**src/rtl/flash_thermo_encoder.sv**
```systemverilog
// Flash ADC back end: bubble-corrects a comparator thermometer word, converts it to binary,
// optionally averages 2^AVG_LOG2 samples and hands results out over valid/ready.
module flash_thermo_encoder #(
    parameter int unsigned N_CMP     = 31,
    parameter int unsigned CODE_BITS = 5,
    parameter int unsigned AVG_LOG2  = 0
) (
    input  logic                 clk,
    input  logic                 rst,
    input  logic                 en,
    input  logic [N_CMP-1:0]     Q,
    output logic [CODE_BITS-1:0] code,
    output logic                 code_valid,
    input  logic                 code_ready,
    output logic                 ovf,
    output logic [7:0]           bubble_cnt
);

    localparam int unsigned SUM_W = CODE_BITS + AVG_LOG2;
    localparam int unsigned CNT_W = (AVG_LOG2 > 0) ? AVG_LOG2 : 1;
    localparam logic [CNT_W-1:0] CNT_LAST = CNT_W'((1 << AVG_LOG2) - 1);

    logic [N_CMP-1:0]     q_r;
    logic                 v0;
    logic [N_CMP+1:0]     q_ext;
    logic [N_CMP-1:0]     t_c;
    logic [CODE_BITS-1:0] ones;
    logic                 bub;
    logic [CODE_BITS-1:0] c_r;
    logic                 bub_r;
    logic                 v1;
    logic [SUM_W-1:0]     sum;
    logic [SUM_W-1:0]     sum_next;
    logic [CNT_W-1:0]     cnt;
    logic                 done;
    logic [CODE_BITS-1:0] result;
    logic                 slot_free;

    // S0: comparator capture
    always_ff @(posedge clk or posedge rst) begin
        if (rst) begin
            q_r <= '0;
            v0  <= 1'b0;
        end else begin
            v0 <= en;
            if (en) begin
                q_r <= Q;
            end
        end
    end

    // Below the lowest comparator reads as 1, above the highest as 0
    assign q_ext = {1'b0, q_r, 1'b1};

    // S1: three-input majority vote removes isolated bubbles
    always_comb begin
        t_c = '0;
        for (int i = 0; i < int'(N_CMP); i++) begin
            t_c[i] = (q_ext[i] & q_ext[i+1]) | (q_ext[i] & q_ext[i+2]) | (q_ext[i+1] & q_ext[i+2]);
        end
    end

    always_comb begin
        ones = '0;
        for (int i = 0; i < int'(N_CMP); i++) begin
            ones = ones + CODE_BITS'(t_c[i]);
        end
    end

    assign bub = (t_c != q_r);

    // S1 register; a low en flushes the sample in flight
    always_ff @(posedge clk or posedge rst) begin
        if (rst) begin
            c_r   <= '0;
            bub_r <= 1'b0;
            v1    <= 1'b0;
        end else begin
            c_r   <= ones;
            bub_r <= bub;
            v1    <= v0 & en;
        end
    end

    always_ff @(posedge clk or posedge rst) begin
        if (rst) begin
            bubble_cnt <= '0;
        end else if (v1 && bub_r && (bubble_cnt != 8'hFF)) begin
            bubble_cnt <= bubble_cnt + 8'd1;
        end
    end

    // S2: accumulate 2^AVG_LOG2 samples; the last sample completes a result
    assign sum_next = sum + SUM_W'(c_r);
    assign done     = v1 & en & (cnt == CNT_LAST);
    assign result   = CODE_BITS'(sum_next >> AVG_LOG2);

    always_ff @(posedge clk or posedge rst) begin
        if (rst) begin
            sum <= '0;
            cnt <= '0;
        end else if (!en) begin
            sum <= '0;
            cnt <= '0;
        end else if (v1) begin
            if (cnt == CNT_LAST) begin
                sum <= '0;
                cnt <= '0;
            end else begin
                sum <= sum_next;
                cnt <= cnt + CNT_W'(1);
            end
        end
    end

    // Output slot: a transfer on this edge frees it for the new result
    assign slot_free = ~code_valid | code_ready;

    always_ff @(posedge clk or posedge rst) begin
        if (rst) begin
            code       <= '0;
            code_valid <= 1'b0;
            ovf        <= 1'b0;
        end else begin
            ovf <= 1'b0;
            if (code_valid && code_ready) begin
                code_valid <= 1'b0;
            end
            if (done) begin
                if (slot_free) begin
                    code       <= result;
                    code_valid <= 1'b1;
                end else begin
                    ovf <= 1'b1;
                end
            end
        end
    end

endmodule

```
**config.mk**
```make
export PLATFORM = asap7
export DESIGN_NAME = flash_thermo_encoder
export DESIGN_NICKNAME = d
export VERILOG_FILES = /design/src/rtl/flash_thermo_encoder.sv
export SDC_FILE = /design/constraint.sdc
export NUM_CORES = 1
export LEC_CHECK = 0
export BUFFER_PORTS_ARGS = -buffer_cell BUFx2_ASAP7_75t_R
export CORE_UTILIZATION = 30
export CORNER = BC
export DETAILED_ROUTE_END_ITERATION = 6
export REMOVE_ABC_BUFFERS = 1
export SKIP_CTS_REPAIR_TIMING = 1
export SYNTH_ARGS = -nofsm -noshare
export SYNTH_HDL_FRONTEND = slang
export SYNTH_SLANG_ARGS = --single-unit
```
**constraint.sdc**
```tcl
# times in ps, capacitances in fF
create_clock -name clk -period 590 [get_ports clk]
set_input_delay 29.5 -clock clk [delete_from_list [all_inputs] [get_ports clk]]
set_output_delay 29.5 -clock clk [all_outputs]
set_load 1 [all_outputs]
```
* Word-level counts from Yosys, hierarchy flattened
Index checks and enable logic that the tools add are counted.
** Word-level totals
- Register bits after elaboration :: 60
- Input port bits :: 35
- Output and inout port bits :: 15
- Word-level logic and storage cells :: 187
** Operators by class
- Add/sub/neg operators :: 33
- Eq/ne operators :: 3
- Mux-type cells :: 11
- Bitwise logic cells :: 125
- Reductions and logical operators :: 4
** Operators with widths (number)
- $add A5 B1 Y5 :: 26
- $and A1 B1 Y1 :: 62
- $or A1 B1 Y1 :: 61
- $ne A31 B31 Y1 :: 1
- $mux W5 :: 3
- $add A8 B1 Y8 const B :: 1
- $mux W1 :: 8
- $ne A8 B8 Y1 const B :: 1
- $add A4 B1 Y5 :: 1
- $add A5 B5 Y5 :: 1
- $add A3 B1 Y4 :: 1
- $add A2 B1 Y3 :: 1
- $logic_and A1 B1 Y1 :: 3
- $add A1 B1 Y2 :: 1
- $ne A2 B1 Y1 const B :: 1
- $not A1 Y1 :: 2
- $reduce_and A2 Y1 :: 1
- $add A1 B1 Y1 const B :: 1

* Logic depth before layout (Yosys ltp)
Gate-level depths: netlist of the first run.
- Word-level depth :: 33
- Gate-level depth with buffers :: 22
- Gate-level depth less buffers :: 21

* Least setup slack after synthesis of the first run
No wires, ideal clock.
- Path type :: register -> register
- Start :: register q_r[7]
- End :: register c_r[3]
- Arrival :: 509.0 ps
- Required time :: 575.3 ps
- Setup slack :: 66.4 ps
- Cell stages (with the launch flop) :: 21
- Clock period less this slack :: 523.6 ps
- Cell sequence :: DFFASRHQNx1 -> BUFx3 -> MAJx2 -> INVx1 -> FAx1 -> FAx1 -> FAx1 -> INVx1 -> FAx1 -> INVx1 -> FAx1 -> INVx1 -> FAx1 -> INVx1 -> FAx1 -> INVx1 -> FAx1 -> FAx1 -> XOR2x2 -> XNOR2x2 -> XNOR2x2
** On the way
- Word-level cells in the longest chain between the ends :: 28
- Elaborated cells on any way between the ends :: 35
- Classes of those cells :: 25 x add/sub; 10 x bitwise
** RTL lines
- start: declaration :: line 23 : logic [N_CMP-1:0] q_r;
- start signal: assignment :: line 42 : q_r <= '0;
- start signal: assignment :: line 47 : q_r <= Q;
- $and A1 B1 Y1 :: line 59 : t_c[i] = (q_ext[i] & q_ext[i+1]) | (q_ext[i] & q_ext[i+2]) | (q_ext[i+1] & q_ext[i+2]);
- $or A1 B1 Y1 (2 in series) :: line 59
- $add A5 B1 Y5 (2 in series) :: line 66 : ones = ones + CODE_BITS'(t_c[i]);
- $add A5 B1 Y5 * (23 in series) :: line 66
- net ones[3] :: line 27 : logic [CODE_BITS-1:0] ones;
- end signal: assignment :: line 79 : c_r <= ones;
- end: declaration :: line 29 : logic [CODE_BITS-1:0] c_r;
The timed path passes the listed nets; every way through them passes the cells marked *.
A chain may end at the register's enable or synchronous reset.

* Final worst setup path of the first run
Ends and elaborated chain as after synthesis.

==> results of run 1 <==
[placed cells by master (no fill, tap or decap), types with 2 or more instances in the layout]
cell                     instances
XNOR2x2_ASAP7_75t_R              7
INVx5_ASAP7_75t_R                2
NAND2x1_ASAP7_75t_R             37
AOI21x1_ASAP7_75t_R              2
OR5x1_ASAP7_75t_R                2
INVx1_ASAP7_75t_R               99
TIEHIx1_ASAP7_75t_R             54
BUFx3_ASAP7_75t_R                4
OAI21x1_ASAP7_75t_R              3
OA21x2_ASAP7_75t_R              44
BUFx2_ASAP7_75t_R               83
AND3x1_ASAP7_75t_R               2
MAJx2_ASAP7_75t_R               29
DFFASRHQNx1_ASAP7_75t_R         54
FAx1_ASAP7_75t_R                23
OR2x2_ASAP7_75t_R                3
OR4x1_ASAP7_75t_R                7
BUFx4_ASAP7_75t_R                5
OA211x2_ASAP7_75t_R             22
INVx2_ASAP7_75t_R                3
XOR2x2_ASAP7_75t_R               3
AO21x1_ASAP7_75t_R               9
NOR2x1_ASAP7_75t_R               7
OR3x1_ASAP7_75t_R                5
AND2x2_ASAP7_75t_R               3
[power by group]
| part | internal [mW] | switching (mW) | total [mW] |
|---|---|---|---|
| logic | 0.341 | 0.328 | 0.669 |
| clock network | 0.0257 | 0.0516 | 0.0773 |
| registers | 0.176 | 0.0298 | 0.206 |
[path summary, 6_finish.rpt]
check	start	end	slack, ps
min in group asynchronous	rst	code[4]	5
max in group asynchronous	rst	q_r[27]	535
worst max-delay path	q_r[7]	c_r[3]	27
worst max register to register	q_r[7]	c_r[3]	27
worst min-delay path	Q[13]	q_r[13]	4
worst min register to register	v0	v1	34
[registers in the layout (all words and copies together) (netlist names)]
signal / count
bubble_cnt: 8
v1: 1
v0: 1
q_r: 31
c_r: 5
ovf: 1
code: 5
bub_r: 1
code_valid: 1
[area by class of cell]
cell class,count,area share
timing repair buffer,87,0.1017
clock buffer,5,0.008106
multi-input combinational,214,0.4018
clock inverter,3,0.008800
tie,54,0.03752
sequential,54,0.3252
tap,98,0.04539
inverter,102,0.07156
[Yosys cell counts, types with 5 or more instances]
master	number
OR3x1_ASAP7_75t_R	5
MAJx2_ASAP7_75t_R	29
NAND2x1_ASAP7_75t_R	37
FAx1_ASAP7_75t_R	23
OA211x2_ASAP7_75t_R	22
DFFASRHQNx1_ASAP7_75t_R	54
OA21x2_ASAP7_75t_R	44
INVx1_ASAP7_75t_R	100
BUFx6f_ASAP7_75t_R	6
NOR2x1_ASAP7_75t_R	7
BUFx2_ASAP7_75t_R	16
XNOR2x2_ASAP7_75t_R	7
OR4x1_ASAP7_75t_R	7
BUFx3_ASAP7_75t_R	12
AO21x1_ASAP7_75t_R	9
[stage by stage]
step                hold slack [ps]  utilization
floorplan                     19.53            -
global placement              33.25       0.3381
detailed placement            33.62       0.3381
CTS                          -18.58       0.3441
global route                  2.034       0.3582
finish                        4.413       0.3582
[cell families after synthesis]
kind of cell | share of synthesized area
xor gates and xnor gates | 0.03004
and+or+nand+nor | 0.1191
buffers and inverters | 0.1420
adders and majority gates | 0.1592
DFF | 0.3834
AOI/OAI and AO/OA | 0.1655
other | 0.0008192
[critical path, delay by kind of cell (launching register included)]
family / cells / cell delay, ps
DFF: 1 / 63
adders and majority gates: 10 / 331
xor gates and xnor gates: 3 / 75
buffers and inverters: 6 / 79
[metal layers]
| layer | track usage | vias to the layer above |
|---|---|---|
| M1 | - | 1372 |
| M2 | 0.1047 | 1916 |
| M3 | 0.09634 | 122 |
| M4 | 0.02198 | 29 |
| M5 | 0.01417 | 0 |
| M6 | 0 | 0 |
| M7 | 0 | - |
==> run_results.csv, run 1 <==
group,metric,value,unit
floorplan,chip_width,15.34,um
setup_path,worst-endpoint-arrival,597,ps
floorplan,floorplan.core_area,175.7,um2
yosys,ys_ff_latch,54,
sta,worstMarginPinSlew,242.6,ps
placed_design,port_buffers,49,
drt,routed_via_density,5.574,
hold_path,hold_path.class,"in2reg",
floorplan,io_pins,50,
placed_design,postPlaceCellArea,59.41,um2
yosys,ys_types,30,
setup_path,worst_setup_path_start_kind,"flip-flop",
setup_path,critPathMaxStageDelay,63,ps
cells_and_area,register_area,20.47,um2
cells_and_area,final.fill_count,879,
floorplan,initial_utilization,0.3038,
setup_path,cells_along_the_critical_path,"MAJx2 -> INVx1 -> FAx1 -> FAx1 -> FAx1 -> INVx1 -> FAx1 -> INVx1 -> FAx1 -> INVx1 -> FAx1 -> INVx1 -> FAx1 -> INVx1 -> FAx1 -> FAx1 -> XOR2x2 -> XNOR2x2 -> XNOR2x2",
floorplan,core.rowCount,49,
cells_and_area,design_area,62.96,um2
setup_path,worstPathMaxFanout,7,
floorplan,floorplan.die_area,235.3,um2
yosys,synth_top_area_cell,"DFFASRHQNx1_ASAP7_75t_R",
yosys,yosys_most_used_dff,"DFFASRHQNx1_ASAP7_75t_R",
sta,timing.final.crit_share,0.9538,
sta,final_period_minus_worst_setup_slack,562.8,ps
yosys,synth_area,53.39,um2
clock_network,clock-sinks,54,
cells_and_area,n_antenna_cell,0,
cells_and_area,finalNetCount,576,
yosys,synth.yosys.warnings,1,
sta,timing.fmax,1.777,GHz
drt,remaining_drc_errors,0,
hold_path,holdPathStages,3,
drt,routed_wl,861,um
power_and_ir_drop,worst_ir_drop_vdd,6.624,mV
cells_and_area,multi_input_comb_area,25.30,um2
setup_path,worst-endpoint-required,624,ps
drt,detail_route_m4_wl,63,um
sta,rsz0062_at_grt,"no",
cells_and_area,layout-area-overhead-vs-synth,17.91,%
clock_network,clockRootBuffer,"BUFx4_ASAP7_75t_R",
setup_path,endpoint_kind,"flip-flop",
sta,final_hold_viol_count,0,
sta,fin_skew,4.156,ps
drt,detailroute.wirelength.m3,433,um
global_routing,grt.overflow.total,0,
sta,final.setup.worst_slack,27.23,ps
cells_and_area,stdcell_count,617,
yosys,part_of_the_yosys_area_used_for_sequential_elements,0.3834,
placed_design,routabilityCongestion,0.5694,
drt,routed.top_layer,"M5",
placed_design,placed_cells,575,
setup_path,path_common_cell,"FAx1_ASAP7_75t_R",
drt,final_ant_viol_nets,0,
global_routing,grtUsageTotal,0.04843,
global_routing,pin_count_of_the_biggest_net_entering_global_routing,64,
clock_network,cts_htree_levels,2,
outcome,status,"complete, no violations",
power_and_ir_drop,p_leak,32.48,nW
drt,route.layer.m2.wl,340,um
yosys,area_share_of_the_leading_cell_type_in_the_synthesized_netlist,0.3834,
clock_network,numCtsBuffers,5,
setup_path,slowest_stage,"DFFASRHQNx1_ASAP7_75t_R",
cells_and_area,drive_gt1_frac,0.4085,
clock_network,clk_latency,48,ps
global_routing,first_pass_grt_wire_length,1467,um
setup_path,path_class,"reg2reg",
yosys,synth_cells,405,
clock_network,path_clk_slew,25,ps
power_and_ir_drop,total_power,0.9527,mW
placed_design,place_worst_setup_slack,33.48,ps
sta,setup_viol,0,
global_routing,grt_pass1_vias,3195,
drt,dr_total_vias,3439,
setup_path,rr_worst_depth,19,
clock_network,tritoncts_clock_tree,"built",
drt,first_pass_iters,4,
placed_design,dp_hpwl,689,um
sta,fin_tns_setup,0,ps
floorplan,die_h,15.34,um
flow_run,maxCapViolCount,0,
sta,timing_max_transition_violations_final,0,
yosys,yosys-top-cells-area,"DFFASRHQNx1_ASAP7_75t_R (38%), FAx1_ASAP7_75t_R (8.8%), OA21x2_ASAP7_75t_R (8.4%)",
power_and_ir_drop,cellPowerDensity,15130,mW/mm2
drt,routed_wire_length_per_instance,1.395,um
yosys,syn_area_per_cell,0.1318,um2
drt,detail_route.iter0.violations,95,
yosys,asyncSetResetFlopFracSynth,1.000,
clock_network,max-clock-path-buffers,2,
sta,relSlewSlack,0.2419,
Power figures use the tool's default switching activity.
==> run 2: changes to the inputs <==
--- a/config.mk
+++ b/config.mk
@@ -8,6 +8,7 @@
 export BUFFER_PORTS_ARGS = -buffer_cell BUFx2_ASAP7_75t_R
 export CORE_UTILIZATION = 30
 export CORNER = BC
+export CTS_BUF_LIST = BUFx8_ASAP7_75t_R
 export DETAILED_ROUTE_END_ITERATION = 6
 export REMOVE_ABC_BUFFERS = 1
 export SKIP_CTS_REPAIR_TIMING = 1
==> run 2 against run 1 <==
  * Sequential cell count stayed put
  * Setup slack improved by 2.8 ps
  * Core utilization shrank 0.91 points
  * Cell count fell by 4.4%
  * Largest cell class unchanged
==> run_results.csv, run 2 (synthesis results as in run 1) <==
group,metric,value,unit
cells_and_area,drive_gt1_frac,0.3760,
setup_path,critical_path_buf_inv_count,6,
global_routing,grtUsageTotal,0.04828,
setup_path,worst-endpoint-required,616,ps
floorplan,floorplan.die_area,235.3,um2
cells_and_area,final.fill_count,851,
global_routing,grt.overflow.total,0,
clock_network,clockRootBuffer,"BUFx8_ASAP7_75t_R",
sta,timing.fmax,1.786,GHz
sta,relSlewSlack,0.2401,
setup_path,path_class,"reg2reg",
setup_path,worstPathMaxFanout,7,
power_and_ir_drop,total_power,0.9687,mW
cells_and_area,stdcell_count,590,
power_and_ir_drop,cellPowerDensity,15790,mW/mm2
setup_path,worst-endpoint-arrival,586,ps
floorplan,initial_utilization,0.3038,
clock_network,path_clk_slew,17,ps
clock_network,cts_htree_levels,2,
sta,fin_skew,3.308,ps
sta,worstMarginPinSlew,243.2,ps
clock_network,tritoncts_clock_tree,"built",
cells_and_area,final_cell_mix,"INVx1_ASAP7_75t_R (99), BUFx2_ASAP7_75t_R (56), DFFASRHQNx1_ASAP7_75t_R (54), TIEHIx1_ASAP7_75t_R (54), OA21x2_ASAP7_75t_R (44)",
floorplan,die_h,15.34,um
sta,final_period_minus_worst_setup_slack,560.0,ps
outcome,status,"complete, no violations",
setup_path,cells_along_the_critical_path,"MAJx2 -> INVx1 -> FAx1 -> FAx1 -> FAx1 -> INVx1 -> FAx1 -> INVx1 -> FAx1 -> INVx1 -> FAx1 -> INVx1 -> FAx1 -> INVx1 -> FAx1 -> FAx1 -> XOR2x2 -> XNOR2x2 -> XNOR2x2",
cells_and_area,n_antenna_cell,0,
cells_and_area,largest_register_ff_count,31,
clock_network,clock-sinks,54,
setup_path,critPathMaxStageDelay,61,ps
floorplan,io_pins,50,
floorplan,chip_width,15.34,um
power_and_ir_drop,worst_ir_drop_vdd,6.610,mV
placed_design,placed_cells,575,
hold_path,hold_path.class,"in2reg",
sta,rsz0062_at_grt,"no",
drt,final_ant_viol_nets,0,
cells_and_area,layout-area-overhead-vs-synth,14.91,%
cells_and_area,mostFrequentLayoutCell,"INVx1_ASAP7_75t_R",
cells_and_area,largest_regs,"q_r (31), bubble_cnt (8)",
sta,fin_tns_setup,0,ps
cells_and_area,regMostFlops,"q_r",
floorplan,floorplan.core_area,175.7,um2
global_routing,grt_pass1_vias,3189,
drt,remaining_drc_errors,0,
clock_network,clk_latency,40,ps
clock_network,numCtsBuffers,5,
placed_design,routabilityCongestion,0.5694,
drt,dr_total_vias,3354,
setup_path,critical_path.top_delay_family,"adder cells",
sta,final_hold_viol_count,0,
sta,timing_max_transition_violations_final,0,
cells_and_area,finalNetCount,549,
placed_design,dp_hpwl,689,um
drt,detail_route.iter0.violations,99,
global_routing,first_pass_grt_wire_length,1464,um
setup_path,path_common_cell,"FAx1_ASAP7_75t_R",
setup_path,slowest_stage,"DFFASRHQNx1_ASAP7_75t_R",
sta,timing.final.crit_share,0.9491,
power_and_ir_drop,p_leak,31.68,nW
setup_path,worst_setup_path_start_kind,"flip-flop",
placed_design,port_buffers,49,
flow_run,maxCapViolCount,0,
drt,first_pass_iters,4,
setup_path,endpoint_kind,"flip-flop",
clock_network,max-clock-path-buffers,2,
global_routing,pin_count_of_the_biggest_net_entering_global_routing,64,
drt,routed_wire_length_per_instance,1.459,um
sta,setup_viol,0,
drt,routed_via_density,5.685,
drt,routed_wl,861,um
floorplan,core.rowCount,49,
[run 2: cell types whose count changed in the layout (fill, tap and decap cells not counted)]
cell	change
BUFx8_ASAP7_75t_R	+5
BUFx2_ASAP7_75t_R	-27
BUFx4_ASAP7_75t_R	-5
[run 2: report_power, final]
group | leakage, nW | total [mW] | switching, mW | internal, mW
clock network | 1.04 | 0.0964 | 0.0529 | 0.0435
registers | 6.47 | 0.207 | 0.0299 | 0.177
logic | 24.2 | 0.665 | 0.327 | 0.338
[run 2: path summary, 6_finish.rpt]
check,slack (ps),depth (start not counted),end,startpoint
max in group asynchronous,524,3,q_r[30],rst
worst max register to register,30,19,c_r[3],q_r[7]
worst min register to register,34,1,v1,v0
worst max-delay path,30,19,c_r[3],q_r[7]
min in group asynchronous,12,3,code[4],rst
worst min-delay path,2,2,q_r[9],Q[9]
[run 2: area by class of cell]
type / instances / area, um2 / share of cell area
clock buffers: 5 / 0.8748 / 0.01426
clock inverters: 3 / 0.5540 / 0.009030
inverters: 102 / 4.505 / 0.07343
multi-input cells: 214 / 25.30 / 0.4123
flip-flops and latches: 54 / 20.47 / 0.3337
well taps: 98 / 2.858 / 0.04658
tie cells: 54 / 2.362 / 0.03850
repair buffers: 60 / 4.432 / 0.07224
[run 2: worst reg2reg max path: stages (launching register included)]
cell                     delay (ps)
DFFASRHQNx1_ASAP7_75t_R          61
MAJx2_ASAP7_75t_R                30
INVx1_ASAP7_75t_R                10
FAx1_ASAP7_75t_R                 47
FAx1_ASAP7_75t_R                 56
FAx1_ASAP7_75t_R                 36
INVx1_ASAP7_75t_R                16
FAx1_ASAP7_75t_R                 33
INVx1_ASAP7_75t_R                14
FAx1_ASAP7_75t_R                 30
INVx1_ASAP7_75t_R                14
FAx1_ASAP7_75t_R                 29
INVx1_ASAP7_75t_R                13
FAx1_ASAP7_75t_R                 17
INVx1_ASAP7_75t_R                12
FAx1_ASAP7_75t_R                 31
FAx1_ASAP7_75t_R                 21
XOR2x2_ASAP7_75t_R               30
XNOR2x2_ASAP7_75t_R              25
XNOR2x2_ASAP7_75t_R              20
[run 2: per-layer routing]
layer | wire, um | global-route usage
M6 | 0 | 0
M7 | 0 | 0
M5 | 27 | 0.01364
M4 | 71 | 0.02198
M3 | 431 | 0.09634
M2 | 330 | 0.1043
[run 2: stage by stage]
step / utilization / setup WS, ps / cell area (um2) / hold WS (ps)
after floorplan: - / 53.79 / 52.62 / 19.53
after global placement: 0.3381 / 45.50 / 59.41 / 33.25
after detailed placement: 0.3381 / 33.48 / 59.41 / 33.62
after CTS: 0.3462 / 30.32 / 60.84 / -8.447
after global routing: 0.3491 / 1.254 / 61.35 / 0.5116
final: 0.3491 / 30.04 / 61.35 / 2.082
